Note: the PDK is modified. The flow below ran on IHP SG13G2 with a modified .lib file, in which the cells' delays, pin capacitances and power were randomly rescaled. The results are therefore not those of the original IHP SG13G2. The other PDK files (.lef, .gds, wire RC) are unchanged.

`src/rtl/maj_seq_eval_if.sv`:
```
// Host-side bus of the majority-network evaluator: program writes, run control, and results.
interface maj_seq_eval_if;
  logic         cfg_we;
  logic [2:0]   cfg_addr;
  logic [14:0]  cfg_data;
  logic         start;
  logic         single;
  logic [6:0]   vec_in;
  logic         busy;
  logic         done;
  logic         f_out;
  logic [127:0] tt;

  modport master (
    output cfg_we, cfg_addr, cfg_data, start, single, vec_in,
    input  busy, done, f_out, tt
  );

  modport slave (
    input  cfg_we, cfg_addr, cfg_data, start, single, vec_in,
    output busy, done, f_out, tt
  );
endinterface

```
`src/rtl/maj_seq_eval.sv`:
```
// Time-multiplexed MAJ3 network evaluator: one program node per cycle, either a single
// vector or a full 128-vector truth-table sweep.
module maj_seq_eval #(
  parameter int unsigned NODES = 6
) (
  input  logic          clk,
  input  logic          rst_n,
  maj_seq_eval_if.slave bus
);

  typedef enum logic [1:0] {StIdle, StEval, StDone} state_e;

  localparam logic [2:0] LastK  = 3'(NODES - 1);
  localparam logic [3:0] NodesW = 4'(NODES);

  state_e       state_q, state_d;
  logic [14:0]  prog_q [8];
  logic [7:0]   node_q;
  logic [2:0]   k_q;
  logic [6:0]   v_q;
  logic         single_q;
  logic [127:0] tt_q;
  logic         f_q;

  logic        accept;
  logic        last;
  logic [14:0] instr;
  logic        opa, opb, opc, res;

  // Operand {inv, sel}: x0..x6, constant 0, or node register (out-of-range index reads 0).
  function automatic logic operand(input logic [4:0] op, input logic [6:0] v,
                                   input logic [7:0] n);
    logic val;
    if (op[3]) begin
      val = ({1'b0, op[2:0]} < NodesW) ? n[op[2:0]] : 1'b0;
    end else if (op[2:0] == 3'd7) begin
      val = 1'b0;
    end else begin
      val = v[op[2:0]];
    end
    return val ^ op[4];
  endfunction

  assign accept = (state_q == StIdle) && bus.start;
  assign last   = (k_q == LastK);
  assign instr  = prog_q[k_q];
  assign opa    = operand(instr[4:0], v_q, node_q);
  assign opb    = operand(instr[9:5], v_q, node_q);
  assign opc    = operand(instr[14:10], v_q, node_q);
  assign res    = (opa & opb) | (opa & opc) | (opb & opc);

  always_comb begin
    state_d = state_q;
    unique case (state_q)
      StIdle: if (bus.start) state_d = StEval;
      StEval: if (last && (single_q || v_q == 7'h7f)) state_d = StDone;
      StDone: state_d = StIdle;
      default: state_d = StIdle;
    endcase
  end

  always_ff @(posedge clk or negedge rst_n) begin
    if (!rst_n) begin
      state_q <= StIdle;
    end else begin
      state_q <= state_d;
    end
  end

  always_ff @(posedge clk or negedge rst_n) begin
    if (!rst_n) begin
      node_q   <= '0;
      k_q      <= '0;
      v_q      <= '0;
      single_q <= 1'b0;
      tt_q     <= '0;
      f_q      <= 1'b0;
    end else if (accept) begin
      single_q <= bus.single;
      k_q      <= '0;
      node_q   <= '0;
      if (bus.single) begin
        v_q <= bus.vec_in;
      end else begin
        v_q  <= '0;
        tt_q <= '0;
      end
    end else if (state_q == StEval) begin
      if (last) begin
        // Node registers clear between vectors so forward references never see stale data.
        k_q    <= '0;
        node_q <= '0;
        if (single_q) begin
          f_q <= res;
        end else begin
          tt_q[v_q] <= res;
          v_q       <= v_q + 7'd1;
        end
      end else begin
        k_q         <= k_q + 3'd1;
        node_q[k_q] <= res;
      end
    end
  end

  // Program RAM keeps its contents across reset.
  always_ff @(posedge clk) begin
    if (bus.cfg_we && (state_q != StEval) && !accept) begin
      prog_q[bus.cfg_addr] <= bus.cfg_data;
    end
  end

  assign bus.busy  = (state_q == StEval);
  assign bus.done  = (state_q == StDone);
  assign bus.f_out = f_q;
  assign bus.tt    = tt_q;

endmodule

```
`src/flat_wrapper.sv`:
```
// flat-port wrapper written by rule: the top's interface ports become plain ports
module maj_seq_eval_flat 
#(
  parameter int unsigned NODES = 6
)
  (clk, rst_n, bus_cfg_we, bus_cfg_addr, bus_cfg_data, bus_start, bus_single, bus_vec_in, bus_busy, bus_done, bus_f_out, bus_tt);
  maj_seq_eval_if bus_i ();
  input  logic clk;
  input  logic rst_n;
  input wire logic [$bits(bus_i.cfg_we)-1:0] bus_cfg_we;
  input wire logic [$bits(bus_i.cfg_addr)-1:0] bus_cfg_addr;
  input wire logic [$bits(bus_i.cfg_data)-1:0] bus_cfg_data;
  input wire logic [$bits(bus_i.start)-1:0] bus_start;
  input wire logic [$bits(bus_i.single)-1:0] bus_single;
  input wire logic [$bits(bus_i.vec_in)-1:0] bus_vec_in;
  output wire logic [$bits(bus_i.busy)-1:0] bus_busy;
  output wire logic [$bits(bus_i.done)-1:0] bus_done;
  output wire logic [$bits(bus_i.f_out)-1:0] bus_f_out;
  output wire logic [$bits(bus_i.tt)-1:0] bus_tt;
  assign bus_i.cfg_we = bus_cfg_we;
  assign bus_i.cfg_addr = bus_cfg_addr;
  assign bus_i.cfg_data = bus_cfg_data;
  assign bus_i.start = bus_start;
  assign bus_i.single = bus_single;
  assign bus_i.vec_in = bus_vec_in;
  assign bus_busy = bus_i.busy;
  assign bus_done = bus_i.done;
  assign bus_f_out = bus_i.f_out;
  assign bus_tt = bus_i.tt;
  maj_seq_eval #(.NODES(NODES)) u_core (.clk(clk), .rst_n(rst_n), .bus(bus_i));
endmodule
```
`config.mk`:
```
export PLATFORM = ihp-sg13g2
export DESIGN_NAME = maj_seq_eval_flat
export DESIGN_NICKNAME = d
export VERILOG_FILES = /design/src/rtl/maj_seq_eval_if.sv /design/src/rtl/maj_seq_eval.sv /design/src/flat_wrapper.sv
export SDC_FILE = /design/constraint.sdc
export NUM_CORES = 1
export LEC_CHECK = 0
export BUFFER_PORTS_ARGS = -buffer_cell sg13g2_buf_2
export CORE_MARGIN = 20
export CORE_UTILIZATION = 54
export CTS_CLUSTER_DIAMETER = 100
export DETAILED_ROUTE_END_ITERATION = 8
export LIB_FILES = /design/modified/sg13g2_stdcell_typ_1p20V_25C.lib
export PLACE_DENSITY_LB_ADDON = 0.25
export SLEW_MARGIN = 30
export SYNTH_ARGS = -nofsm -noshare
export SYNTH_HDL_FRONTEND = slang
export SYNTH_SLANG_ARGS = --single-unit
```
`constraint.sdc`:
```
create_clock -name clk -period 3 [get_ports clk]
set_input_delay 0.3 -clock clk [delete_from_list [all_inputs] [get_ports clk]]
set_output_delay 0.3 -clock clk [all_outputs]
set_load 0.1 [all_outputs]
```
`ihp-sg13g2_excerpts/config.mk`:
```
# Excerpt of ihp-sg13g2/config.mk
# A value set with ?= is a default, which the design's own settings replace.
export DONT_USE_CELLS += \
sg13g2_lgcp_1 \
sg13g2_sighold \
sg13g2_slgcp_1 \
sg13g2_dfrbp_2
export IO_PLACER_V ?= Metal2
export IO_PLACER_H ?= Metal3
export CORE_MARGIN ?= 17.5
export PLACE_DENSITY ?= 0.65
export MIN_ROUTING_LAYER    ?= Metal2
export MAX_ROUTING_LAYER    ?= Metal5
```
`ihp-sg13g2_excerpts/tech.lef`:
```
# Excerpt of ihp-sg13g2/lef/sg13g2_tech.lef
LAYER Metal1
  TYPE ROUTING ;
  DIRECTION HORIZONTAL ;
  PITCH 0.42 ;
  WIDTH 0.16 ;
END Metal1
LAYER Metal2
  TYPE ROUTING ;
  DIRECTION VERTICAL ;
  PITCH 0.48 ;
  WIDTH 0.20 ;
END Metal2
LAYER Metal3
  TYPE ROUTING ;
  DIRECTION HORIZONTAL ;
  PITCH 0.42 ;
  WIDTH 0.20 ;
END Metal3
LAYER Metal4
  TYPE ROUTING ;
  DIRECTION VERTICAL ;
  PITCH 0.48 ;
  WIDTH 0.20 ;
END Metal4
LAYER Metal5
  TYPE ROUTING ;
  DIRECTION HORIZONTAL ;
  PITCH 0.42 ;
  WIDTH 0.20 ;
END Metal5
# Excerpt of ihp-sg13g2/lef/sg13g2_stdcell.lef
SITE CoreSite
  CLASS CORE ;
  SIZE 0.48 BY 3.78 ;
END CoreSite
```
`ihp-sg13g2_excerpts/setRC.tcl`:
```
# Excerpt of ihp-sg13g2/setRC.tcl
# kohm/um and pF/um, for estimates until the routed wires are extracted.
set_layer_rc -layer Metal2 -resistance 2.53519E-03 -capacitance 1.69121E-04
set_layer_rc -layer Metal3 -resistance 1.54329E-03 -capacitance 1.82832E-04
set_layer_rc -layer Metal4 -resistance 6.31424E-04 -capacitance 1.66454E-04
set_layer_rc -layer Metal5 -resistance 6.84051E-04 -capacitance 8.57431E-05
set_wire_rc -signal -resistance 2.07259E-03 -capacitance 1.73072E-04
set_wire_rc -clock -resistance 2.48603E-03 -capacitance 1.44812E-04
```
`ihp-sg13g2_excerpts/modified/cells.lib`:
```
/* modified .lib (not the original values) */
/* An excerpt, not the whole library; the values are the modified ones that the flow read. Cells:
   for some kinds of gate, the type with the most instances after synthesis of run 1. It also covers
   part of the worst setup path after layout of run 1. Some of that path's arcs have their delay
   table, with only the index points near the path's slews and loads. Of an arc's conditions, only
   those that set its delay on the path are kept. The other tables are samples, cut to their first
   index points. Other cells, attributes and tables are omitted. */
/* /design/modified/sg13g2_stdcell_typ_1p20V_25C.lib (modified) */
library (sg13g2_stdcell_typ_1p20V_25C) {
  delay_model : table_lookup;
  capacitive_load_unit (1,pf);
  leakage_power_unit : "1pW";
  time_unit : "1ns";
  voltage_unit : "1V";
  nom_voltage : 1.2;
  power_lut_template (POWER_7x7ds1) {
    variable_1 : input_transition_time;
    variable_2 : total_output_net_capacitance;
  }
  lu_table_template (TIMING_DELAY_7x7ds1) {
    variable_1 : input_net_transition;
    variable_2 : total_output_net_capacitance;
  }
  power_lut_template (passive_POWER_7x1ds1) {
    variable_1 : input_transition_time;
  }
  cell (sg13g2_a21oi_1) {
    area : 9.072;
    cell_leakage_power : 92.7264;
    pin (Y) {
      direction : "output";
      function : "!((A1*A2)+B1)";
    }
    pin (A1) {
      direction : "input";
      capacitance : 0.00313448;
    }
    pin (A2) {
      direction : "input";
      capacitance : 0.00317147;
    }
    pin (B1) {
      direction : "input";
      capacitance : 0.00299342;
    }
  }
  cell (sg13g2_a221oi_1) {
    area : 14.5152;
    pin (Y) {
      direction : "output";
      function : "!((A1*A2)+(B1*B2)+C1)";
      timing () {
        related_pin : "B2";
        timing_sense : negative_unate;
        timing_type : combinational;
        when : "(A1 * !A2 * B1 * !C1)";
        cell_rise (TIMING_DELAY_7x7ds1) {
          index_1 ("0.0186, 0.0966, 0.174");
          index_2 ("0.001, 0.0234");
          values ( \
            "0.133097, 0.380556", \
            "0.168971, 0.418612", \
            "0.195286, 0.451783" \
          );
        }
      }
    }
    pin (A1) {
      direction : "input";
      capacitance : 0.00308521;
    }
    pin (A2) {
      direction : "input";
      capacitance : 0.00312257;
    }
    pin (B1) {
      direction : "input";
      capacitance : 0.00304151;
    }
    pin (B2) {
      direction : "input";
      capacitance : 0.00314141;
    }
    pin (C1) {
      direction : "input";
      capacitance : 0.00297014;
    }
  }
  cell (sg13g2_and2_1) {
    area : 9.072;
    cell_leakage_power : 111.464;
    pin (X) {
      direction : "output";
      function : "(A*B)";
      timing () {
        related_pin : "A";
        timing_sense : positive_unate;
        timing_type : combinational;
        cell_rise (TIMING_DELAY_7x7ds1) {
          index_1 ("0.0186, 0.0966, 0.174");
          index_2 ("0.001, 0.0234");
          values ( \
            "0.0576788, 0.117521", \
            "0.0856839, 0.146373", \
            "0.104062, 0.16547" \
          );
        }
      }
    }
    pin (A) {
      direction : "input";
      capacitance : 0.00320363;
    }
    pin (B) {
      direction : "input";
      capacitance : 0.00319551;
    }
  }
  cell (sg13g2_buf_1) {
    area : 7.2576;
    cell_leakage_power : 113.627;
    pin (X) {
      direction : "output";
      function : "A";
    }
    pin (A) {
      direction : "input";
      capacitance : 0.0024671;
    }
  }
  cell (sg13g2_buf_2) {
    area : 9.072;
    pin (X) {
      direction : "output";
      function : "A";
      timing () {
        related_pin : "A";
        timing_sense : positive_unate;
        timing_type : combinational;
        cell_rise (TIMING_DELAY_7x7ds1) {
          index_1 ("0.174, 0.3294");
          index_2 ("0.001, 0.0468, 0.078");
          values ( \
            "0.120088, 0.194238, 0.238897", \
            "0.155848, 0.234311, 0.278244" \
          );
        }
      }
    }
    pin (A) {
      direction : "input";
      capacitance : 0.00285499;
    }
  }
  cell (sg13g2_dfrbpq_1) {
    area : 48.9888;
    cell_leakage_power : 581.988;
    pin (Q) {
      direction : "output";
      function : "IQ";
      timing () {
        related_pin : "CLK";
        timing_sense : non_unate;
        timing_type : rising_edge;
        cell_rise (TIMING_DELAY_7x7ds1) {
          index_1 ("0.0186, 0.0966, 0.174");
          index_2 ("0.039, 0.0648");
          values ( \
            "0.256926, 0.32664", \
            "0.29404, 0.363407", \
            "0.318811, 0.388167" \
          );
        }
      }
    }
    pin (CLK) {
      direction : "input";
      capacitance : 0.00354519;
      internal_power () {
        rise_power (passive_POWER_7x1ds1) {
          index_1 ("0.0186, 0.0966");
          values ( \
            "0.0124829, 0.0120464" \
          );
        }
      }
    }
    pin (D) {
      direction : "input";
      capacitance : 0.00181711;
    }
    pin (RESET_B) {
      direction : "input";
      capacitance : 0.00651092;
    }
    ff (IQ,IQN) {
      clear : "RESET_B'";
      clocked_on : "CLK";
      next_state : "D";
    }
  }
  cell (sg13g2_inv_1) {
    area : 5.4432;
    cell_leakage_power : 85.6844;
    pin (Y) {
      direction : "output";
      function : "!(A)";
      timing () {
        related_pin : "A";
        timing_sense : negative_unate;
        timing_type : combinational;
        cell_rise (TIMING_DELAY_7x7ds1) {
          index_1 ("0.0186, 0.0966");
          index_2 ("0.001, 0.0234");
          values ( \
            "0.0230325, 0.0950845", \
            "0.0446134, 0.142664" \
          );
        }
      }
    }
    pin (A) {
      direction : "input";
      capacitance : 0.0029248;
    }
  }
  cell (sg13g2_mux2_1) {
    area : 18.144;
    cell_leakage_power : 263.583;
    pin (X) {
      direction : "output";
      function : "(!S*A0)+(S*A1)";
      timing () {
        related_pin : "A0";
        timing_sense : positive_unate;
        timing_type : combinational;
        cell_fall (TIMING_DELAY_7x7ds1) {
          index_1 ("0.0186, 0.0966");
          index_2 ("0.001, 0.0234, 0.039, 0.0648, 0.108");
          values ( \
            "0.103017, 0.181913, 0.221639, 0.28359, 0.385781", \
            "0.13651, 0.216562, 0.256486, 0.318458, 0.420643" \
          );
        }
      }
      internal_power () {
        related_pin : "S";
        rise_power (POWER_7x7ds1) {
          index_1 ("0.0186, 0.0966, 0.174");
          index_2 ("0.001, 0.0234, 0.039");
          values ( \
            "0.00989368, 0.0103085, 0.0103385", \
            "0.00979412, 0.0101879, 0.0102516", \
            "0.00976011, 0.0100768, 0.0101439" \
          );
        }
      }
    }
    pin (A0) {
      direction : "input";
      capacitance : 0.00297519;
    }
    pin (A1) {
      direction : "input";
      capacitance : 0.00308653;
    }
    pin (S) {
      direction : "input";
      capacitance : 0.00540383;
    }
  }
  cell (sg13g2_nand2_1) {
    area : 7.2576;
    cell_leakage_power : 87.7452;
    pin (Y) {
      direction : "output";
      function : "!(A*B)";
      timing () {
        related_pin : "A";
        timing_sense : negative_unate;
        timing_type : combinational;
        cell_rise (TIMING_DELAY_7x7ds1) {
          index_1 ("0.0186, 0.0966, 0.174");
          index_2 ("0.001, 0.0234, 0.039");
          values ( \
            "0.0195375, 0.0746999, 0.111883", \
            "0.0375868, 0.111381, 0.14989", \
            "0.0465942, 0.140445, 0.183553" \
          );
        }
      }
    }
    pin (A) {
      direction : "input";
      capacitance : 0.00308795;
    }
    pin (B) {
      direction : "input";
      capacitance : 0.00318659;
    }
  }
  cell (sg13g2_nor2_1) {
    area : 7.2576;
    cell_leakage_power : 78.7773;
    pin (Y) {
      direction : "output";
      function : "!(A+B)";
    }
    pin (A) {
      direction : "input";
      capacitance : 0.00349678;
    }
    pin (B) {
      direction : "input";
      capacitance : 0.00335692;
    }
  }
  cell (sg13g2_nor2b_1) {
    area : 9.072;
    pin (Y) {
      direction : "output";
      function : "!(A+!B_N)";
      timing () {
        related_pin : "A";
        timing_sense : negative_unate;
        timing_type : combinational;
        cell_fall (TIMING_DELAY_7x7ds1) {
          index_1 ("0.0966, 0.174, 0.3294, 0.6408");
          index_2 ("0.001, 0.0234");
          values ( \
            "0.0469563, 0.130569", \
            "0.0593846, 0.168024", \
            "0.0749476, 0.224048", \
            "0.0950688, 0.306031" \
          );
        }
      }
    }
    pin (A) {
      direction : "input";
      capacitance : 0.003362;
    }
    pin (B_N) {
      direction : "input";
      capacitance : 0.00260582;
    }
  }
  cell (sg13g2_o21ai_1) {
    area : 9.072;
    cell_leakage_power : 187.427;
    pin (Y) {
      direction : "output";
      function : "!((A1+A2)*B1)";
      timing () {
        related_pin : "A1";
        timing_sense : negative_unate;
        timing_type : combinational;
        cell_rise (TIMING_DELAY_7x7ds1) {
          index_1 ("0.0186, 0.0966, 0.174");
          index_2 ("0.001, 0.0234");
          values ( \
            "0.0922413, 0.308605", \
            "0.131581, 0.353324", \
            "0.15716, 0.391596" \
          );
        }
      }
      internal_power () {
        related_pin : "B1";
        rise_power (POWER_7x7ds1) {
          index_1 ("0.0186, 0.0966");
          index_2 ("0.001, 0.0234, 0.039");
          values ( \
            "0.00170888, 0.00222709, 0.0022194", \
            "0.00155412, 0.00198893, 0.00202825" \
          );
        }
      }
    }
    pin (A1) {
      direction : "input";
      capacitance : 0.00441673;
    }
    pin (A2) {
      direction : "input";
      capacitance : 0.00437619;
    }
    pin (B1) {
      direction : "input";
      capacitance : 0.00420462;
    }
  }
  cell (sg13g2_or2_1) {
    area : 9.072;
    cell_leakage_power : 89.6181;
    pin (X) {
      direction : "output";
      function : "(A+B)";
      timing () {
        related_pin : "A";
        timing_sense : positive_unate;
        timing_type : combinational;
        cell_rise (TIMING_DELAY_7x7ds1) {
          index_1 ("0.0186, 0.0966, 0.174");
          index_2 ("0.001, 0.0234");
          values ( \
            "0.059185, 0.128458", \
            "0.0982069, 0.168029", \
            "0.123372, 0.194107" \
          );
        }
      }
    }
    pin (A) {
      direction : "input";
      capacitance : 0.00293781;
    }
    pin (B) {
      direction : "input";
      capacitance : 0.00273357;
    }
  }
  cell (sg13g2_tiehi) {
    area : 7.2576;
    cell_leakage_power : 74.3246;
    pin (L_HI) {
      direction : "output";
      function : "1";
    }
  }
  cell (sg13g2_xnor2_1) {
    area : 14.5152;
    cell_leakage_power : 171.395;
    pin (Y) {
      direction : "output";
      function : "!(A^B)";
      timing () {
        related_pin : "A";
        timing_sense : non_unate;
        timing_type : combinational;
        cell_rise (TIMING_DELAY_7x7ds1) {
          index_1 ("0.0186, 0.0966");
          index_2 ("0.001, 0.0234");
          values ( \
            "0.0538521, 0.184551", \
            "0.0811184, 0.216397" \
          );
        }
      }
    }
    pin (A) {
      direction : "input";
      capacitance : 0.00646506;
    }
    pin (B) {
      direction : "input";
      capacitance : 0.00585156;
    }
  }
}
```
(results with the modified .lib)
* The excerpt's cells in the synthesized netlist of run 1
** Instances and area
- o21ai_1 :: count 285, total area 2585.5 um^2
- dfrbpq_1 :: count 267, total area 13080.0 um^2
- mux2_1 :: count 157, total area 2848.6 um^2
- nand2_1 :: count 155, total area 1124.9 um^2
- a21oi_1 :: count 135, total area 1224.7 um^2
- buf_1 :: count 117, total area 849.1 um^2
- nor2_1 :: count 37, total area 268.5 um^2
- inv_1 :: count 14, total area 76.2 um^2
- nor2b_1 :: count 13, total area 117.9 um^2
- and2_1 :: count 12, total area 108.9 um^2
- a221oi_1 :: count 6, total area 87.1 um^2
- xnor2_1 :: count 6, total area 87.1 um^2
- buf_2 :: count 6, total area 54.4 um^2
- or2_1 :: count 6, total area 54.4 um^2
- tiehi :: count 1, total area 7.3 um^2
- other types (15) :: count 144, total area 2672.4 um^2
- all cells :: count 1361, total area 25247.1 um^2

* Worst setup path after layout of run 1, arc by arc
Extracted parasitics: loads include the wires, and delays are computed at the effective capacitance, not at the whole load.
** Start of the path
- Path type :: reg-to-reg
- Launch clock arrival :: 0.3219 ns
** Arc by arc
- dfrbpq_1 :: arc CLK->Q, edges rise->rise, wire delay to the input 0.0000 ns, slew at the input 0.0275 ns, load capacitance 0.0552 pF, cell delay 0.3045 ns
- mux4_1 :: arc S0->X, edges rise->fall, wire delay to the input 0.0005 ns, slew at the input 0.2210 ns, load capacitance 0.0048 pF, cell delay 0.3018 ns
- mux2_1 :: arc A0->X, edges fall->fall, wire delay to the input 0.0000 ns, slew at the input 0.0487 ns, load capacitance 0.0475 pF, cell delay 0.2545 ns
- mux2_1 :: arc S->X, edges fall->fall, wire delay to the input 0.0013 ns, slew at the input 0.1688 ns, load capacitance 0.0036 pF, cell delay 0.1772 ns
- mux2_1 :: arc A0->X, edges fall->fall, wire delay to the input 0.0000 ns, slew at the input 0.0419 ns, load capacitance 0.0044 pF, cell delay 0.1249 ns
- a221oi_1 :: arc B1->Y, edges fall->rise, wire delay to the input 0.0000 ns, slew at the input 0.0414 ns, load capacitance 0.0098 pF, cell delay 0.2268 ns
- nor2b_1 :: arc A->Y, edges rise->fall, wire delay to the input 0.0001 ns, slew at the input 0.2379 ns, load capacitance 0.0062 pF, cell delay 0.0950 ns
- a221oi_1 :: arc B2->Y, edges fall->rise, wire delay to the input 0.0001 ns, slew at the input 0.0676 ns, load capacitance 0.0067 pF, cell delay 0.2192 ns
- buf_2 :: arc A->X, edges rise->rise, wire delay to the input 0.0001 ns, slew at the input 0.1866 ns, load capacitance 0.0144 pF, cell delay 0.1446 ns
- o21ai_1 :: arc A2->Y, edges rise->fall, wire delay to the input 0.0002 ns, slew at the input 0.0466 ns, load capacitance 0.0080 pF, cell delay 0.1083 ns
- a21o_1 :: arc A2->X, edges fall->fall, wire delay to the input 0.0000 ns, slew at the input 0.1027 ns, load capacitance 0.0206 pF, cell delay 0.2362 ns
- buf_8 :: arc A->X, edges fall->fall, wire delay to the input 0.0002 ns, slew at the input 0.0994 ns, load capacitance 0.0482 pF, cell delay 0.1197 ns
- buf_4 :: arc A->X, edges fall->fall, wire delay to the input 0.0012 ns, slew at the input 0.0355 ns, load capacitance 0.0353 pF, cell delay 0.0961 ns
- buf_2 :: arc A->X, edges fall->fall, wire delay to the input 0.0006 ns, slew at the input 0.0415 ns, load capacitance 0.0378 pF, cell delay 0.1236 ns
- o21ai_1 :: arc A1->Y, edges fall->rise, wire delay to the input 0.0004 ns, slew at the input 0.0716 ns, load capacitance 0.0046 pF, cell delay 0.1542 ns
** At the end point
- Data arrival time :: 3.0136 ns
- Required time :: 3.1895 ns
- Slack :: 0.1759 ns

(results with the modified .lib)
==> insert_results.sql, run 1 <==
INSERT INTO impl_metrics (metric_group, metric, value, unit) VALUES
('outcome', 'status', 'completed', ''),
('layout', 'mostFrequentLayoutCell', 'o21ai_1', ''),
('power_and_ir_drop', 'areal_power_density_over_the_cells', '312.0', 'nW/um^2'),
('detailed_routing', 'dr.pass1.iters', '4', ''),
('detailed_routing', 'vias_per_cell', '6.440', ''),
('critical_path', 'worstPathArrival', '3010', 'ps'),
('floorplanning', 'tap-cell-count', '0', ''),
('synthesis', 'post_synth_instance_area', '25250', 'sq um'),
('synthesis', 'synth_simple_gate_area_share', '9.846', '%'),
('layout', 'fill_cell_total_of_the_finished_layout', '2178', ''),
('detailed_routing', 'route.vias.total', '11390', ''),
('timing', 'final_hold_viol_count', '0', ''),
('timing', 'max_slew_violation_count', '0', ''),
('placed_design', 'finalWeightedCongestion', '0.5140', ''),
('critical_path', 'startpoint_type', 'flip-flop', ''),
('layout', 'final_cells', '1768', ''),
('power_and_ir_drop', 'static-leakage-power', '1470', 'nW'),
('floorplanning', 'design.core.area', '45720', 'sq um'),
('critical_path', 'crit_path_max_fanout', '8', ''),
('cts', 'cts_max_path_buffers', '3', ''),
('timing', 'number_of_max_fanout_violations_in_the_final_report', '0', ''),
('synthesis', 'ys_warn_count', '1', ''),
('timing', 'final_min_period_over_clock_period', '94.14', '%'),
('timing', 'fin_hold_ws', '174.6', 'ps'),
('synthesis', 'synth_cells', '1361', ''),
('synthesis', 'synth_compound_gate_area_share', '15.95', '%'),
('timing', 'worst_slew_margin_rel', '54.75', '%'),
('synthesis', 'dominantRegCellSynth', 'dfrbpq_1', ''),
('timing', 'totalNegativeSetupSlack', '0', 'ps'),
('cts', 'cts_tree', 'done', ''),
('critical_path', 'cpLargestDelayFamily', 'compound AO/OA/AOI/OAI gates', ''),
('grt', 'grt_pass1_wl', '79.86', 'mm'),
('cts', 'cts.htree.levels', '3', ''),
('layout', 'net_total_in_the_final_layout', '1793', ''),
('critical_path', 'critical_path.most_common_cell', 'mux2_1', ''),
('floorplanning', 'rows', '56', ''),
('critical_path', 'critPathKind', 'flip-flop to flip-flop', ''),
('detailed_routing', 'detail_route.wirelength.metal2', '27.37', 'mm'),
('flow_run', 'cap_viol_max_count', '0', ''),
('layout', 'mostFrequentLayoutCells', 'o21ai_1 (285), dfrbpq_1 (267), buf_1 (193), buf_2 (178), mux2_1 (157)', ''),
('floorplanning', 'die-area', '65650', 'sq um'),
('critical_path', 'path_cells', 'mux4_1, mux2_1, mux2_1, mux2_1, a221oi_1, nor2b_1, a221oi_1, buf_2, o21ai_1, a21o_1, buf_8, buf_4, buf_2, o21ai_1', ''),
('timing', 'time_the_worst_path_needs_with_i_o_delays_and_setup', '2824', 'ps'),
('synthesis', 'post_synth_mux_area_share', '14.75', '%'),
('layout', 'area.growth.synth_to_final', '17.84', '%'),
('synthesis', 'synthesis.area_per_instance', '18.55', 'sq um'),
('power_and_ir_drop', 'ir_worst_vdd', '6.496', 'mV'),
('critical_path', 'worst_setup_path_end_kind', 'flip-flop', ''),
('detailed_routing', 'dr_wl_metal3', '23.34', 'mm'),
('detailed_routing', 'drtIter0Drc', '737', ''),
('cts', 'cell_at_the_root_of_the_clock_tree', 'buf_8', ''),
('layout', 'multi_input_comb_area', '10360', 'sq um'),
('placed_design', 'port_buffers', '160', ''),
('critical_path', 'timing.critical_path.slowest_cell_delay', '300', 'ps'),
('cts', 'clkTransAtPathRegs', '30', 'ps'),
('cts', 'clock_sinks', '267', ''),
('detailed_routing', 'antenna_left', '0', ''),
('timing', 'final-setup-viol-count', '0', ''),
('timing', 'achievable-frequency', '0.3541', 'GHz'),
('grt', 'pin_count_of_the_biggest_net_entering_global_routing', '9', ''),
('grt', 'number_of_antenna_violations_at_the_first_check_in_global_routing', '0', ''),
('synthesis', 'synthDistinctLibCells', '30', ''),
('synthesis', 'yosys.area_share.xor_xnor', '0.4599', '%'),
('timing', 'fin_skew', '11.58', 'ps'),
('detailed_routing', 'detail_route.drc_violations', '0', ''),
('grt', 'grt_usage', '10.32', '%'),
('min_path', 'worst_min_delay_path_class', 'input pin to flip-flop', ''),
('detailed_routing', 'total_wirelength_of_the_detailed_routed_design', '52.78', 'mm'),
('critical_path', 'worst-endpoint-required', '3190', 'ps'),
('detailed_routing', 'wire_per_inst', '29.85', 'microns'),
('critical_path', 'cpMaxStageDelayCell', 'dfrbpq_1', '');
==> per-stage QoR <==
step           area (sq um)  util (%)  setup WS, ps
2_1_floorplan         26110         -         686.6
5_1_grt               29750     65.07        -47.95
3_5_place_dp          27660     60.48         192.8
4_1_cts               29730     65.02         130.5
6_report              29750     65.07         175.9
3_3_place_gp          27660     60.48         306.4
==> logic make-up after synthesis <==
kind of cell | count (synthesis)
compound gates | 437
simple gates | 306
flops | 267
mux | 180
buf+inv | 162
xor+xnor | 8
other cells | 1
==> synth_stat cells, types with 13 or more instances <==
| cell | number | area share, % |
|---|---|---|
| buf_16 | 13 | 2.3 |
| nand3_1 | 25 | 0.90 |
| a21oi_1 | 135 | 4.9 |
| nand2_1 | 155 | 4.5 |
| nor3_1 | 21 | 0.75 |
| nor2b_1 | 13 | 0.47 |
| nor2_1 | 37 | 1.1 |
| buf_1 | 117 | 3.4 |
| inv_1 | 14 | 0.30 |
| dfrbpq_1 | 267 | 52 |
| o21ai_1 | 285 | 10 |
| nand2b_1 | 16 | 0.57 |
| mux2_1 | 157 | 11 |
| mux4_1 | 23 | 3.5 |
==> what timing repair did <==
item | CTS | global route
resized for setup | 0 | 6
setup endpoints to repair | 0 | 89
setup buffers | 0 | 1
hold buffers | 0 | 0
==> per-layer routing <==
| metal | share of wire [%] | global-route usage [%] |
|---|---|---|
| Metal4 | 3.9 | 0.2659 |
| Metal3 | 44 | 15.98 |
| Metal5 | 0 | 0 |
| Metal2 | 52 | 26.16 |
==> final timing paths <==
| path | from | endpoint | slack, ps | depth (start not counted) |
|---|---|---|---|---|
| worst max-delay path | u_core.k_q[1] | u_core.bus.tt[103] | 180 | 14 |
| worst min-delay path | bus_vec_in[4] | u_core.v_q[4] | 170 | 3 |
| worst max register to register | u_core.k_q[1] | u_core.bus.tt[103] | 180 | 14 |
| worst min register to register | u_core.prog_q[7][6] | u_core.prog_q[7][6] | 320 | 1 |
| max in group asynchronous | rst_n | u_core.v_q[3] | 1860 | 4 |
| min in group asynchronous | rst_n | u_core.bus.tt[21] | 420 | 2 |
==> report_power, final <==
part           total, mW  internal [mW]  switching, mW
Combinational      0.145         0.0443          0.100
Sequential          5.48           5.47         0.0119
Clock               3.66           2.44           1.22
Total               9.28           7.95           1.33
==> flip-flops by register name (all words and copies together) (netlist names) <==
| register | cells |
|---|---|
| u_core.k_q | 3 |
| u_core.bus.f_out | 1 |
| u_core.state_q | 2 |
| u_core.v_q | 7 |
| u_core.prog_q | 120 |
| u_core.single_q | 1 |
| u_core.node_q | 5 |
| u_core.bus.tt | 128 |
==> worst reg2reg max path, stage delays in order (launching register included) <==
cell and delay [ps]:
dfrbpq_1 300, mux4_1 300, mux2_1 250, mux2_1 180
mux2_1 120, a221oi_1 230, nor2b_1 100, a221oi_1 220
buf_2 140, o21ai_1 110, a21o_1 240, buf_8 120
buf_4 100, buf_2 120, o21ai_1 150
==> cell type report <==
cell class,instances,area share (%)
sequential,267,43.96
clock buffer,50,6.964
tie,120,2.927
inverter,14,0.2561
timing repair buffer,386,11.08
multi-input combinational,931,34.81
Power figures use the tool's default switching activity.
==> inputs of run 2 (changes only) <==
--- a/config.mk
+++ b/config.mk
@@ -12,6 +12,7 @@
 export DETAILED_ROUTE_END_ITERATION = 8
 export LIB_FILES = /design/modified/sg13g2_stdcell_typ_1p20V_25C.lib
 export PLACE_DENSITY_LB_ADDON = 0.25
+export RECOVER_POWER = 25
 export SLEW_MARGIN = 30
 export SYNTH_ARGS = -nofsm -noshare
 export SYNTH_HDL_FRONTEND = slang
(results with the modified .lib)
==> run 2 against run 1 <==
Final cell count unchanged. Clock skew about the same. Critical path type unchanged. Setup slack improved by 11 ps. Global-route usage unchanged. Flip-flop and latch count unchanged. Power about the same. Maximum frequency increased by 0.39%. Clock power about the same. Hold slack got worse by 1.4 ps.
==> insert_results.sql, run 2 (same netlist as run 1, synthesis figures left out) <==
INSERT INTO impl_metrics (metric_group, metric, value, unit) VALUES
('floorplanning', 'design.core.area', '45720', 'sq um'),
('floorplanning', 'die_h', '256.2', 'microns'),
('power_and_ir_drop', 'areal_power_density_over_the_cells', '312.2', 'nW/um^2'),
('placed_design', 'finalWeightedCongestion', '0.5140', ''),
('detailed_routing', 'detail_route.drc_violations', '0', ''),
('critical_path', 'critPathKind', 'flip-flop to flip-flop', ''),
('timing', 'worst_slew_pin_slew', '1042', 'ps'),
('critical_path', 'rr_startpoint', 'u_core.k_q[1]', ''),
('power_and_ir_drop', 'ir_worst_vdd', '6.487', 'mV'),
('detailed_routing', 'antenna_left', '0', ''),
('critical_path', 'cp.buffers_inverters', '4', ''),
('cts', 'cell_at_the_root_of_the_clock_tree', 'buf_8', ''),
('timing', 'totalNegativeSetupSlack', '0', 'ps'),
('min_path', 'worst_min_delay_path_class', 'input pin to flip-flop', ''),
('critical_path', 'cpMaxStageDelayCell', 'dfrbpq_1', ''),
('timing', 'final-setup-viol-count', '0', ''),
('critical_path', 'path_cells', 'mux4_1, mux2_1, mux2_1, mux2_1, a221oi_1, nor2b_1, a221oi_1, buf_2, o21ai_1, a21o_1, buf_8, buf_4, buf_2, o21ai_1', ''),
('layout', 'antenna_diode_instance_count', '0', ''),
('cts', 'cts_hold_buffers', '0', ''),
('critical_path', 'worst-endpoint-required', '3190', 'ps'),
('timing', 'final_min_period_over_clock_period', '93.77', '%'),
('placed_design', 'port_buffers', '160', ''),
('power_and_ir_drop', 'total_power', '9.284', 'mW'),
('critical_path', 'startpoint_type', 'flip-flop', ''),
('layout', 'mostFrequentLayoutCell', 'o21ai_1', ''),
('detailed_routing', 'total_wirelength_of_the_detailed_routed_design', '52.80', 'mm'),
('cts', 'cts_max_path_buffers', '3', ''),
('grt', 'grt_pass1_wl', '79.86', 'mm'),
('floorplanning', 'ioPinCount', '161', ''),
('grt', 'grt_usage', '10.32', '%'),
('cts', 'cts.htree.levels', '3', ''),
('min_path', 'holdCritStartpoint', 'bus_vec_in[4]', ''),
('layout', 'net_total_in_the_final_layout', '1793', ''),
('layout', 'utilization', '65.04', '%'),
('layout', 'layout-drive-gt1-share', '13.40', '%'),
('timing', 'fin_skew', '11.19', 'ps'),
('detailed_routing', 'dr_wl_metal3', '23.39', 'mm'),
('detailed_routing', 'dr.pass1.iters', '4', ''),
('critical_path', 'setup_crit_start', 'u_core.k_q[1]', ''),
('cts', 'cts_tree', 'done', ''),
('cts', 'clock_sinks', '267', ''),
('detailed_routing', 'metal4WireLength', '2.161', 'mm'),
('critical_path', 'cpLargestDelayFamily', 'compound AO/OA/AOI/OAI gates', ''),
('cts', 'numCtsBuffers', '43', ''),
('detailed_routing', 'wire_per_inst', '29.86', 'microns'),
('placed_design', 'dpl.hpwl', '40.67', 'mm'),
('critical_path', 'timing.critical_path.slowest_cell_delay', '300', 'ps'),
('floorplanning', 'tap-cell-count', '0', ''),
('critical_path', 'worst_setup_path_end_kind', 'flip-flop', ''),
('timing', 'achievable-frequency', '0.3555', 'GHz'),
('timing', 'final_hold_viol_count', '0', ''),
('timing', 'max_slew_violation_count', '0', ''),
('flow_run', 'cap_viol_max_count', '0', ''),
('floorplanning', 'initial_utilization', '55.22', '%'),
('cts', 'clock_latency', '330', 'ps'),
('detailed_routing', 'detail_route.wirelength.metal2', '27.24', 'mm'),
('critical_path', 'worstPathArrival', '3000', 'ps'),
('floorplanning', 'die_width', '256.2', 'microns'),
('floorplanning', 'rows', '56', ''),
('floorplanning', 'die-area', '65650', 'sq um'),
('critical_path', 'crit_path_max_fanout', '8', ''),
('layout', 'mostFrequentLayoutCells', 'o21ai_1 (285), dfrbpq_1 (267), buf_1 (200), buf_2 (171), mux2_1 (157)', ''),
('grt', 'pin_count_of_the_biggest_net_entering_global_routing', '9', ''),
('outcome', 'status', 'completed', ''),
('layout', 'number_of_flip_flops_in_the_largest_register', '128', ''),
('power_and_ir_drop', 'static-leakage-power', '1469', 'nW'),
('detailed_routing', 'route.vias.total', '11420', ''),
('layout', 'fill_cell_total_of_the_finished_layout', '2182', ''),
('layout', 'fin_area', '29740', 'sq um'),
('timing', 'time_the_worst_path_needs_with_i_o_delays_and_setup', '2813', 'ps'),
('detailed_routing', 'drtIter0Drc', '765', ''),
('grt', 'first_global_vias', '11250', ''),
('cts', 'clkTransAtPathRegs', '30', 'ps'),
('critical_path', 'critical_path.most_common_cell', 'mux2_1', ''),
('placed_design', 'postPlaceCellArea', '27660', 'sq um'),
('grt', 'globalRouteOverflowTotal', '0', ''),
('detailed_routing', 'vias_per_cell', '6.458', ''),
('grt', 'number_of_antenna_violations_at_the_first_check_in_global_routing', '0', ''),
('timing', 'worst_slew_margin_rel', '58.44', '%'),
('timing', 'fin_hold_ws', '173.2', 'ps'),
('layout', 'area.growth.synth_to_final', '17.79', '%'),
('timing', 'number_of_max_fanout_violations_in_the_final_report', '0', '');
-- run 2: changes by cell type in the layout (fill, tap and decap cells not counted) --
cell   previous run  this run
buf_2           178       171
buf_1           193       200
-- run 2: timing repair --
| action | CTS | global route |
|---|---|---|
| resized for setup | 0 | 6 |
| endpoints found under the setup margin | 0 | 89 |
| setup buffers | 0 | 1 |
| endpoints found under the hold margin | 0 | 0 |
-- run 2: path summary, 6_finish.rpt --
kind | to | slack, ps | cells past startpoint
max | u_core.bus.tt[103] | 190 | 14
max in group asynchronous | u_core.v_q[0] | 1770 | 4
min in group asynchronous | u_core.bus.tt[30] | 520 | 2
min reg2reg | u_core.prog_q[7][6] | 320 | 1
max reg2reg | u_core.bus.tt[103] | 190 | 14
min | u_core.v_q[4] | 170 | 3
-- run 2: area by class of cell --
type | instances | area (sq um) | share of cell area [%]
sequential | 267 | 13080 | 43.98
timing repair buffer | 386 | 3284 | 11.04
clock buffer | 50 | 2072 | 6.967
tie | 120 | 870.9 | 2.928
multi-input combinational | 931 | 10360 | 34.82
inverter | 14 | 76.20 | 0.2562
-- run 2: where the power goes --
| group | internal (mW) | switching (mW) | total [mW] |
|---|---|---|---|
| Combinational | 0.0439 | 0.100 | 0.144 |
| Clock | 2.44 | 1.22 | 3.66 |
| Sequential | 5.47 | 0.0119 | 5.48 |
-- run 2: worst min-delay path: stages --
cell     delay (ps)
buf_2            70
nand3_1          40
o21ai_1          60
-- run 2: per-stage QoR --
| step | worst slack [ps] | std cells |
|---|---|---|
| after floorplan | 686.6 | 1480 |
| after global placement | 306.4 | 1717 |
| after detailed placement | 192.8 | 1717 |
| after CTS | 130.5 | 1767 |
| after global routing | -47.95 | 1768 |
| final | 186.9 | 1768 |
-- run 2: per-layer routing --
| metal | up-vias | share of wire [%] | GRT usage (%) |
|---|---|---|---|
| Metal2 | 5360 | 52 | 26.16 |
| Metal3 | 333 | 44 | 15.98 |
| Metal5 | - | 0.0019 | 0 |
| Metal1 | 5722 | - | - |
| Metal4 | 2 | 4.1 | 0.2659 |
==> inputs of run 3 (changes only) <==
--- a/config.mk
+++ b/config.mk
@@ -5,6 +5,7 @@
 export SDC_FILE = /design/constraint.sdc
 export NUM_CORES = 1
 export LEC_CHECK = 0
+export ABC_AREA = 1
 export BUFFER_PORTS_ARGS = -buffer_cell sg13g2_buf_2
 export CORE_MARGIN = 20
 export CORE_UTILIZATION = 54
@@ -13,7 +14,6 @@
 export LIB_FILES = /design/modified/sg13g2_stdcell_typ_1p20V_25C.lib
 export PLACE_DENSITY_LB_ADDON = 0.25
 export RECOVER_POWER = 25
-export SLEW_MARGIN = 30
 export SYNTH_ARGS = -nofsm -noshare
 export SYNTH_HDL_FRONTEND = slang
 export SYNTH_SLANG_ARGS = --single-unit
(results with the modified .lib)
==> run 3 against run 2 <==
Critical path depth rose by 11. Setup slack better by 180 ps. First-iteration DRC count up 7.2%. Largest cell class unchanged. Utilization shrank 1.9 points. Maximum frequency increased by 7.0%. Global-route usage rose by 0.23 points. Non-clock buffer count down 29. Via count increased by 22%.
==> insert_results.sql, run 3 <==
INSERT INTO impl_metrics (metric_group, metric, value, unit) VALUES
('synthesis', 'synth_largest_area_cell', 'dfrbpq_1', ''),
('power_and_ir_drop', 'power_frac_comb', '36.8', '%'),
('flow_run', 'cap_viol_max_count', '0', ''),
('cts', 'clkTransAtPathRegs', '30', 'ps'),
('floorplanning', 'die_h', '268.1', 'microns'),
('layout', 'net_total_in_the_final_layout', '2500', ''),
('timing', 'final_min_period_over_clock_period', '87.62', '%'),
('critical_path', 'worst-endpoint-required', '3210', 'ps'),
('layout', 'layout-drive-gt1-share', '13.65', '%'),
('critical_path', 'critPathKind', 'flip-flop to flip-flop', ''),
('detailed_routing', 'drtIter0Drc', '820', ''),
('detailed_routing', 'dr.pass1.iters', '4', ''),
('grt', 'grt_pass1_wl', '91.43', 'mm'),
('power_and_ir_drop', 'static-leakage-power', '1617', 'nW'),
('synthesis', 'yosys-top-cells-area', 'dfrbpq_1 (47%), nand2_1 (18%), o21ai_1 (8.3%)', ''),
('critical_path', 'worstPathArrival', '2840', 'ps'),
('grt', 'grt_usage', '10.55', '%'),
('cts', 'cts.htree.levels', '3', ''),
('detailed_routing', 'vias_per_cell', '5.612', ''),
('timing', 'totalNegativeSetupSlack', '0', 'ps'),
('synthesis', 'yosysMostFrequentCell', 'nand2_1', ''),
('layout', 'antenna_diode_instance_count', '0', ''),
('power_and_ir_drop', 'swShare', '36.77', '%'),
('placed_design', 'finalWeightedCongestion', '0.5260', ''),
('layout', 'fin_area', '32030', 'sq um'),
('timing', 'achievable-frequency', '0.3805', 'GHz'),
('synthesis', 'synth_cells', '2060', ''),
('power_and_ir_drop', 'pwr-share-seq', '42.8', '%'),
('synthesis', 'post_synth_instance_area', '28100', 'sq um'),
('floorplanning', 'rows', '59', ''),
('cts', 'cts_hold_buffers', '0', ''),
('timing', 'time_the_worst_path_needs_with_i_o_delays_and_setup', '2628', 'ps'),
('timing', 'fin_skew', '8.821', 'ps'),
('detailed_routing', 'antenna_left', '0', ''),
('critical_path', 'crit_path_max_fanout', '7', ''),
('power_and_ir_drop', 'clock_power_share', '20.3', '%'),
('cts', 'numCtsBuffers', '43', ''),
('detailed_routing', 'total_wirelength_of_the_detailed_routed_design', '58.70', 'mm'),
('synthesis', 'synth.cells.most_frequent', 'nand2_1 (716), dfrbpq_1 (267), o21ai_1 (258), inv_1 (232), nor2_1 (182)', ''),
('layout', 'mostFrequentLayoutCells', 'nand2_1 (716), dfrbpq_1 (267), o21ai_1 (258), inv_1 (232), buf_1 (207)', ''),
('floorplanning', 'die-area', '71890', 'sq um'),
('detailed_routing', 'detail_route.drc_violations', '0', ''),
('layout', 'mostFrequentLayoutCell', 'nand2_1', ''),
('grt', 'number_of_antenna_violations_at_the_first_check_in_global_routing', '0', ''),
('timing', 'max_slew_violation_count', '0', ''),
('placed_design', 'port_buffers', '160', ''),
('synthesis', 'synth.top_cell.area_share', '46.55', '%'),
('grt', 'globalRouteOverflowTotal', '0', ''),
('critical_path', 'startpoint_type', 'flip-flop', ''),
('synthesis', 'dominantRegCellSynth', 'dfrbpq_1', ''),
('synthesis', 'ys_warn_count', '1', ''),
('placed_design', 'postPlaceCellArea', '30010', 'sq um'),
('synthesis', 'synthesis.area_per_instance', '13.64', 'sq um'),
('floorplanning', 'tap-cell-count', '0', ''),
('power_and_ir_drop', 'areal_power_density_over_the_cells', '557.2', 'nW/um^2'),
('layout', 'area.growth.synth_to_final', '13.97', '%'),
('synthesis', 'postSynthRegisterBits', '267', ''),
('cts', 'clock_sinks', '267', ''),
('floorplanning', 'initial_utilization', '55.38', '%'),
('layout', 'fill_cell_total_of_the_finished_layout', '2781', ''),
('layout', 'utilization', '63.12', '%'),
('timing', 'final_hold_viol_count', '0', ''),
('cts', 'post-cts-setup-buffer-count', '0', ''),
('detailed_routing', 'wire_per_inst', '23.71', 'microns'),
('min_path', 'worst_min_delay_path_class', 'input pin to flip-flop', ''),
('floorplanning', 'ioPinCount', '161', ''),
('placed_design', 'dpl.hpwl', '45.88', 'mm'),
('synthesis', 'synthDistinctLibCells', '30', ''),
('power_and_ir_drop', 'ir_worst_vdd', '37.56', 'mV'),
('grt', 'pin_count_of_the_biggest_net_entering_global_routing', '9', ''),
('cts', 'cell_at_the_root_of_the_clock_tree', 'buf_8', ''),
('floorplanning', 'design.core.area', '50740', 'sq um'),
('power_and_ir_drop', 'total_internal_power', '11.28', 'mW'),
('cts', 'cts_max_path_buffers', '3', ''),
('detailed_routing', 'route.vias.total', '13900', ''),
('layout', 'number_of_flip_flops_in_the_largest_register', '128', ''),
('grt', 'first_global_vias', '13780', ''),
('timing', 'number_of_max_fanout_violations_in_the_final_report', '0', ''),
('cts', 'cts-resized-gates', '0', ''),
('timing', 'final-setup-viol-count', '0', ''),
('cts', 'cts_tree', 'done', ''),
('timing', 'worst_slew_margin_rel', '82.47', '%'),
('outcome', 'status', 'completed', ''),
('critical_path', 'worst_setup_path_end_kind', 'flip-flop', ''),
('floorplanning', 'die_width', '268.1', 'microns'),
('power_and_ir_drop', 'net-switching-power', '6.561', 'mW'),
('synthesis', 'synth_seq_area_share', '46.55', '%'),
('cts', 'clock_latency', '330', 'ps'),
('timing', 'worst_slew_pin_slew', '439.5', 'ps'),
('timing', 'grt_setup_unrepaired', 'false', '');
==> run 3: cell count changes after synthesis, sizes merged, moves of 8 or more <==
cell / change
buf: -37
and2: -9
nand2: +678
o21ai: -27
a21oi: -122
inv: +227
nand3: +55
nor3: -14
mux4: -23
nand4: +8
mux2: -157
nor2: +153
==> run 3: layer usage <==
| layer | track usage (%) | wire, microns | vias up | share of wire [%] |
|---|---|---|---|---|
| Metal5 | 0 | 0 | - | 0 |
| Metal1 | - | - | 7280 | - |
| Metal2 | 25.58 | 29880 | 6273 | 51 |
| Metal4 | 0.2921 | 2090 | 0 | 3.6 |
| Metal3 | 17.21 | 26740 | 343 | 46 |
==> run 3: cells by family after synthesis <==
family / share of synthesized area, %
AO/OA/AOI/OAI: 9.375
flip-flops: 46.55
buffers and inverters: 11.53
AND/OR/NAND/NOR: 32.52
other: 0.02583
==> run 3: through the flow <==
step | worst slack, ps | cells | power (mW) | hold slack, ps
floorplan | 1220 | 2179 | 14.71 | 259.7
global placement | 510.3 | 2425 | 14.09 | 266.2
detailed placement | 411.2 | 2425 | 14.23 | 267.0
CTS | 386.8 | 2476 | 17.86 | 157.6
global route | 126.9 | 2476 | 18.68 | 158.0
finish | 371.5 | 2476 | 17.84 | 175.3
==> run 3: worst paths after layout <==
kind                              startpoint                end  slack, ps  cells after the start
max                            u_core.k_q[1]  u_core.bus.tt[49]        370                     25
min                            bus_vec_in[2]      u_core.v_q[2]        180                      3
max reg2reg                    u_core.k_q[1]  u_core.bus.tt[49]        370                     25
min reg2reg                u_core.bus.tt[93]  u_core.bus.tt[93]        270                      2
max in group asynchronous              rst_n   u_core.bus.tt[3]       1650                      4
min in group asynchronous              rst_n  u_core.bus.tt[33]        390                      1
==> run 3: cell type report <==
class | count | area [sq um] | area share [%]
Clock inverter | 1 | 10.89 | 0.03399
Inverter | 241 | 1361 | 4.249
Multi-Input combinational cell | 1440 | 11770 | 36.76
Tie cell | 120 | 870.9 | 2.719
Clock buffer | 50 | 2041 | 6.374
Sequential cell | 267 | 13080 | 40.84
Timing Repair Buffer | 357 | 2889 | 9.019
==> run 3: critical path, cell delays in order (launching register included) <==
cell and delay, ps:
dfrbpq_1 250, buf_1 220, inv_4 100, nor2_2 170
buf_1 150, nand2_1 60, nand2_1 40, nor2_1 40
nand2b_1 140, inv_1 80, nand2_1 50, inv_1 40
nand2_1 50, nand2_1 40, nand2_1 50, nand2_1 30
nand2_1 50, nand2_2 40, nand2_1 60, nand2_2 30
nand3_1 220, inv_8 80, buf_1 170, buf_1 240
nand2_2 70, nand2_1 40
==> run 3: power groups by stage <==
stage / sequential (mW) / clock, mW / combinational, mW
after CTS: 7.65 / 3.65 / 6.56
after global placement: 7.68 / 0 / 6.41
after global routing: 7.73 / 3.78 / 7.18
after floorplan: 8.32 / 0 / 6.39
after detailed placement: 7.69 / 0 / 6.54
final: 7.64 / 3.63 / 6.57
